**src/rtl/priority_encode8.sv**
```systemverilog
`default_nettype none
// ============================================================================
// Module      : priority_encode8
// Description : 8-input highest-priority encoder. Reports the index of the
//               most-significant set bit of the request vector plus a zero
//               flag, both combinationally (same-cycle) and as a registered
//               copy with load enable for pipelined consumers.
// Ports       : clk    - system clock, registers update on rising edge
//               rst    - synchronous active-high reset (priority over en)
//               en     - load enable for code_q / z_q
//               in     - request vector, bit 7 highest priority
//               code   - combinational index of highest set bit of in
//               z      - combinational zero flag (1 when in == 0)
//               code_q - registered copy of code
//               z_q    - registered copy of z
// Revision    : 1.0 - initial release
// ============================================================================
module priority_encode8 #(
    parameter int WIDTH  = 8,
    parameter int CODE_W = 3
) (
    input  logic              clk,
    input  logic              rst,
    input  logic              en,
    input  logic [WIDTH-1:0]  in,
    output logic [CODE_W-1:0] code,
    output logic              z,
    output logic [CODE_W-1:0] code_q,
    output logic              z_q
);

    logic [CODE_W-1:0] w_code;
    logic              w_z;
    logic [CODE_W-1:0] r_code_q;
    logic              r_z_q;

    // Scan from the lowest bit upward so that the last hit, i.e. the highest
    // set bit, wins. The defaults describe the all-zero request vector.
    always_comb begin
        w_code = '0;
        w_z    = 1'b1;
        for (int i = 0; i < WIDTH; i++) begin
            if (in[i]) begin
                w_code = CODE_W'(i);
                w_z    = 1'b0;
            end
        end
    end

    // Registered copy; reset wins over the load enable, and the reset values
    // match the combinational result for an empty request vector.
    always_ff @(posedge clk) begin
        if (rst) begin
            r_code_q <= '0;
            r_z_q    <= 1'b1;
        end else if (en) begin
            r_code_q <= w_code;
            r_z_q    <= w_z;
        end
    end

    assign code   = w_code;
    assign z      = w_z;
    assign code_q = r_code_q;
    assign z_q    = r_z_q;

endmodule
`default_nettype wire

```
**config.mk**
```make
export PLATFORM = ihp-sg13g2
export DESIGN_NAME = priority_encode8
export DESIGN_NICKNAME = d
export VERILOG_FILES = /design/src/rtl/priority_encode8.sv
export SDC_FILE = /design/constraint.sdc
export NUM_CORES = 1
export LEC_CHECK = 0
export BUFFER_PORTS_ARGS = -buffer_cell sg13g2_buf_2
export CORE_AREA = 20 20 83 86
export DETAILED_ROUTE_END_ITERATION = 6
export DIE_AREA = 0 0 103 106
export PLACE_DENSITY_LB_ADDON = 0.2
export SLEW_MARGIN = 10
export SYNTH_ARGS = -nofsm -noshare
export SYNTH_HDL_FRONTEND = slang
export SYNTH_SLANG_ARGS = --single-unit
```
**constraint.sdc**
```tcl
create_clock -name clk -period 0.8 [get_ports clk]
set_input_delay 0 -clock clk [delete_from_list [all_inputs] [get_ports clk]]
set_output_delay 0 -clock clk [all_outputs]
set_load 0.05 [all_outputs]
```
==> results of run 1 <==
## power by group through the flow
stage	Sequential (µW)	Clock (µW)	Combinational (µW)
2_1_floorplan	312	0	36.6
3_3_place_gp	289	0	107
3_5_place_dp	289	0	107
4_1_cts	287	128	107
5_1_grt	288	144	115
6_report	287	125	105
## final cells by class
cell class | count | share of cell area, %
Multi-Input combinational cell | 22 | 33.8
Timing Repair Buffer | 18 | 25.4
Sequential cell | 4 | 30.4
Clock buffer | 3 | 4.23
Inverter | 2 | 1.69
Tie cell | 4 | 4.51
## synthesized netlist by cell type, drive strengths merged
library cell	count
or4	1
nand2	2
inv	2
a221oi	1
nor3	5
or3	1
nor4	2
or2	1
a21oi	1
nor2b	1
nand2b	1
nor2	6
dfrbpq	4
tiehi	1
## state kept, by name, summed over array words and instances, names as in the netlist
| register | count |
|---|---|
| z_q | 1 |
| code_q | 3 |
## cell families (layout without fill, tap and decap cells)
kind of cell | Yosys count | in the layout | synth area share, %
AO/OA/AOI/OAI | 2 | 2 | 5.46
flip-flops | 4 | 4 | 45.4
buffers and inverters | 2 | 23 | 2.52
AND/OR/NAND/NOR | 20 | 20 | 45.0
other | 1 | 4 | 1.68
## routing by layer
layer	vias to the layer above	global-route usage, %
Metal4	0	0
Metal3	0	2.86
Metal2	115	4.92
Metal5	-	0
Metal1	148	-
## worst max-delay path, cell delays in order
cell     delay (ns)
buf_2          0.08
or4_2          0.27
nor2b_2        0.07
buf_2          0.16
## cells in the final DEF (no fill, tap or decap)
cell type	instances
dfrbpq_1	4
nand2_2	2
nor4_1	2
a221oi_1	1
nor3_1	5
nor2b_2	1
inv_1	2
buf_2	21
or2_1	1
or3_2	1
or4_2	1
a21oi_1	1
tiehi	4
nand2b_1	1
nor2_1	6
## worst paths after layout
check | start | endpoint | slack (ns) | cells after the start
worst min-delay path | rst | code_q[1] | 0.01 | 2
worst min register to register | code_q[1] | code_q[1] | 0.30 | 2
worst max-delay path | in[7] | z | 0.22 | 4
worst max register to register | z_q | z_q | 0.35 | 2
## stage by stage
stage          setup TNS (ns)  hold slack (ns)  util, %  cells  area (µm²)
6_report                    0           0.0113     17.1     53         644
5_1_grt                     0          0.00684     17.1     53         644
4_1_cts                     0           0.0129     17.1     53         644
3_5_place_dp                0            0.160     16.3     50         617
3_3_place_gp                0            0.162     16.3     50         617
2_1_floorplan         -0.0303           0.0587        -     32         454
==> metrics.cfg, run 1 <==
[drt]
vias_per_cell=4.96
drtPass1Iterations=4
num_vias=263
drt_iter0_drc=12
wl_metal3_um=512
wirelength_um=1290
wire_per_inst_um=24.4
ant_nets=0
drc=0
maxUsedRoutingLayer=Metal3
wl_metal2_um=780
wl_metal4_um=0

[clock_tree]
clk_pin_slew_worst_paths_ns=0.03
tritoncts=done
ctsHoldBuffers=0
numCtsBuffers=3
cts_setup_buffers=0
postCtsResizedCells=0
htreeDepth=1
clock-sinks=4
insertion_delay_ns=0.13
cts_root_buf=buf_2
cts_buffer_depth=2

[logic_synthesis]
yosysWarnings=1
ys_seq_area_share_pct=45.4
syn_avg_cell_area_um2=14.9
synth_cell_types=14
yosys-top-cells-area=dfrbpq_1, nor3_1, nor2_1
synthCells=29
synth_top_area_cell=dfrbpq_1
syn-cell-area_um2=432
synth_top_area_share_pct=45.4
synth-seq-cells=4

[pwr]
p_switching_uw=123
powerDensity_mw_per_mm2=802
power.share.clock_pct=24.1
internal_power_uw=393
p_comb_share_pct=20.3
leakage_uw=0.195
p_sw_share_pct=23.8
seqPwrFrac_pct=55.6
power.total_uw=517
peakVddDrop_v=0.000943

[global_routing]
grt_pass1_vias=306
track_usage_pct=1.87
antenna_found_initial=0
grt-ovfl-total=0
grt_max_degree=6
grt_pass1_wl_um=2000

[timing]
rsz0062_at_grt=false
hold_viol=0
worst_slack_ns=0.216
setup_viol=0
fmax_ghz=1.71
fin_crit_ns=0.584
drv_fanout=0
final_max_slew_viol_count=0
finalClockSkew_ns=0
worst_slew_pin_slew_ns=0.170
period_share_pct=73.0
max_slew_margin_pct=93.2

[final_layout]
fillers=293
area_growth_pct=49.2
drive_gt1_share_pct=49.1
multi_input_comb_area_um2=218
seq_area_um2=196
num_antenna_cells=0
layout.nets=66

[floorplan]
initial_core_util_pct=11.4
taps=0
coreArea_mm2=0.00377
dieArea_mm2=0.0109
die_h_um=106
fp-row-count=16
die_w_um=103
pin_count=19

[outcome]
status=finished, final reports clean

[critical_path]
worst_setup_path_end_kind=output port
worstPathMaxFanout=5
crit_type=primary input to output port
worst_setup_path_start_kind=primary input
worstPathRequired_ns=0.80
cp_data_arrival_time_ns=0.58

[job]
drv_cap=0

[placed_design]
routabilityCongestion=0.473
dp_hpwl_um=1140
preCtsSetupSlack_ns=0.173
io_buffer_count=18

[worst_hold_path]
hold_path.class=primary input to register

(Power assumes the default switching activity.)
==> inputs of run 2 (changes only) <==
--- a/config.mk
+++ b/config.mk
@@ -5,6 +5,7 @@
 export SDC_FILE = /design/constraint.sdc
 export NUM_CORES = 1
 export LEC_CHECK = 0
+export ABC_AREA = 1
 export BUFFER_PORTS_ARGS = -buffer_cell sg13g2_buf_2
 export CORE_AREA = 20 20 83 86
 export DETAILED_ROUTE_END_ITERATION = 6
==> metrics.cfg, run 2 <==
[logic_synthesis]
synth_top_area_cell=dfrbpq_1
syn-cell-area_um2=475  ; +10%
yosysMostFrequentCell=inv_1
syn_avg_cell_area_um2=11.9  ; -20%
yosysWarnings=1  ; unchanged
yosys-top-cells-area=dfrbpq_1, inv_1, nand2_1
synth_mux_area_share_pct=0  ; unchanged
yosys-top-cells-count=inv_1, nand2_1, a21oi_1, dfrbpq_1
synth_top_area_share_pct=41.2  ; -4.2 points
synth_compound_gate_area_share_pct=13.4  ; +7.9 points
synth_ff_type=dfrbpq_1
synth-seq-cells=4  ; unchanged
synth_simple_gate_area_share_pct=29.0  ; -16 points
synth_xor_area_share_pct=0  ; unchanged
synth_comb_area_leader=simple AND/OR/NAND/NOR gates
ys_seq_area_share_pct=41.2  ; -4.2 points
synth_cell_types=11  ; -3
synthCells=40  ; +38%

[final_layout]
fillers=307  ; +4.8%
layout.nets=77  ; +17%
area_growth_pct=44.7
drive_gt1_share_pct=39.1  ; -10 points
final_common_cell=buf_2
final_cell_area_um2=688  ; +6.8%
fin_cells=64  ; +21%
final_cell_mix=buf_2, inv_1, nand2_1
largest_reg_flops=3  ; unchanged
num_antenna_cells=0  ; unchanged
postLayoutCoreUtil_pct=18.2  ; +1.2 points

[pwr]
leakage_uw=0.188  ; -3.7%
powerDensity_mw_per_mm2=753  ; -6.1%
peakVddDrop_v=0.00296  ; +210%

[timing]
rsz0062_at_grt=false
drv_fanout=0  ; unchanged
max_slew_margin_pct=94.4  ; +1.2 points
final_max_slew_viol_count=0  ; unchanged
worst_slew_pin_slew_ns=0.140  ; -0.0301 ns
hold_ws_ns=0.0492  ; +0.0378 ns
hold_viol=0  ; unchanged
fin_crit_ns=0.544  ; -0.0398 ns
finalClockSkew_ns=0  ; unchanged
period_share_pct=68.1  ; -5.0 points
fmax_ghz=1.84  ; +7.3%
setup_viol=0  ; unchanged

[critical_path]
worstPathRequired_ns=0.80  ; about the same
crit_slowest_cell=buf_2
crit_top_cell=buf_2
worst_setup_path_end_kind=output port
worstPathMaxFanout=3  ; -2
worst_setup_path_start_kind=primary input
r2r_slack_ns=0.30  ; -0.05 ns
cp_data_arrival_time_ns=0.54  ; -0.04 ns
path_cells=buf_2, nor2_2, nand2_2, nor4_2, buf_2
max_stage_delay_ns=0.19  ; -0.08 ns
crit_type=primary input to output port

[global_routing]
grt_pass1_wl_um=1960  ; -2.1%
use_metal2_pct=3.77  ; -1.1 points
gr-usage-metal3_pct=3.55  ; +0.69 points
grtUsagemetal4_pct=0  ; unchanged
track_usage_pct=1.83  ; -0.039 points
antenna_found_initial=0  ; unchanged
grt_max_degree=8  ; +2
grt_pass1_vias=327  ; +6.9%
grt-ovfl-total=0  ; unchanged
grt.busiest_layer=Metal2

[clock_tree]
htreeDepth=1  ; unchanged
postCtsResizedCells=0  ; unchanged
clk_pin_slew_worst_paths_ns=0.03  ; about the same
clock-sinks=4  ; unchanged
tritoncts=done
insertion_delay_ns=0.14  ; about the same
cts_setup_buffers=0  ; unchanged
numCtsBuffers=3  ; unchanged
ctsHoldBuffers=0  ; unchanged
cts_root_buf=buf_2
cts_buffer_depth=2  ; unchanged

[floorplan]
fp-row-count=16  ; unchanged
die_w_um=103  ; unchanged
taps=0  ; unchanged
die_h_um=106  ; unchanged
coreArea_mm2=0.00377  ; unchanged
dieArea_mm2=0.0109  ; unchanged
initial_core_util_pct=12.6  ; +1.2 points
pin_count=19  ; unchanged

[job]
drv_cap=0  ; unchanged

[drt]
drc=0  ; unchanged
wire_per_inst_um=19.3  ; -21%
drtPass1Iterations=2  ; -2
wirelength_um=1240  ; -4.2%
drt_iter0_drc=3  ; -9
vias_per_cell=4.17  ; -16%
num_vias=267  ; +1.5%
ant_nets=0  ; unchanged

[placed_design]
placed_cell_area_um2=660  ; +7.1%
placed_cells=61  ; +22%
dp_hpwl_um=1080  ; -5.0%
io_buffer_count=18  ; unchanged
routabilityCongestion=0.532  ; +12%

[outcome]
status=finished, final reports clean

[worst_hold_path]
hold_path.class=primary input to register

-- run 2: worst paths after layout --
kind             start   endpoint  cells after the start
max reg2reg  code_q[0]  code_q[0]                      3
max              in[6]          z                      5
min reg2reg  code_q[2]  code_q[2]                      2
min                 en  code_q[1]                      2
-- run 2: area by class of cell --
type / instances / area [µm²] / share of cell area, %
tie: 4 / 29.0 / 4.22
multi-input combinational: 22 / 201 / 29.3
sequential: 4 / 196 / 28.5
inverter: 13 / 70.8 / 10.3
clock buffer: 3 / 27.2 / 3.96
timing repair buffer: 18 / 163 / 23.7
-- run 2: metal layers --
| metal | routed length [µm] | share of wire (%) |
|---|---|---|
| Metal2 | 502 | 41 |
| Metal3 | 735 | 59 |
| Metal4 | 0 | 0 |
| Metal5 | 0 | 0 |
-- run 2: cell families after synthesis --
family | count (synthesis)
other | 1
AOI/OAI and AO/OA | 7
buffers and inverters | 13
DFF | 4
and+or+nand+nor | 15
-- run 2: worst max-delay path: cells and delay by family --
family	cells	cell delay [ns]
simple gates	3	0.29
buf+inv	2	0.25
-- run 2: report_power, final --
part / internal (µW) / total [µW] / switching [µW]
sequential: 283 / 287 / 4.36
clock: 73.1 / 125 / 51.3
combinational: 36.5 / 106 / 69.8
-- run 2: stage by stage --
step	setup TNS (ns)	total power (µW)	worst slack (ns)
floorplan	-0.140	352	-0.140
global route	0	549	0.191
finish	0	518	0.256
global placement	0	397	0.202
detailed placement	0	397	0.195
CTS	0	527	0.240
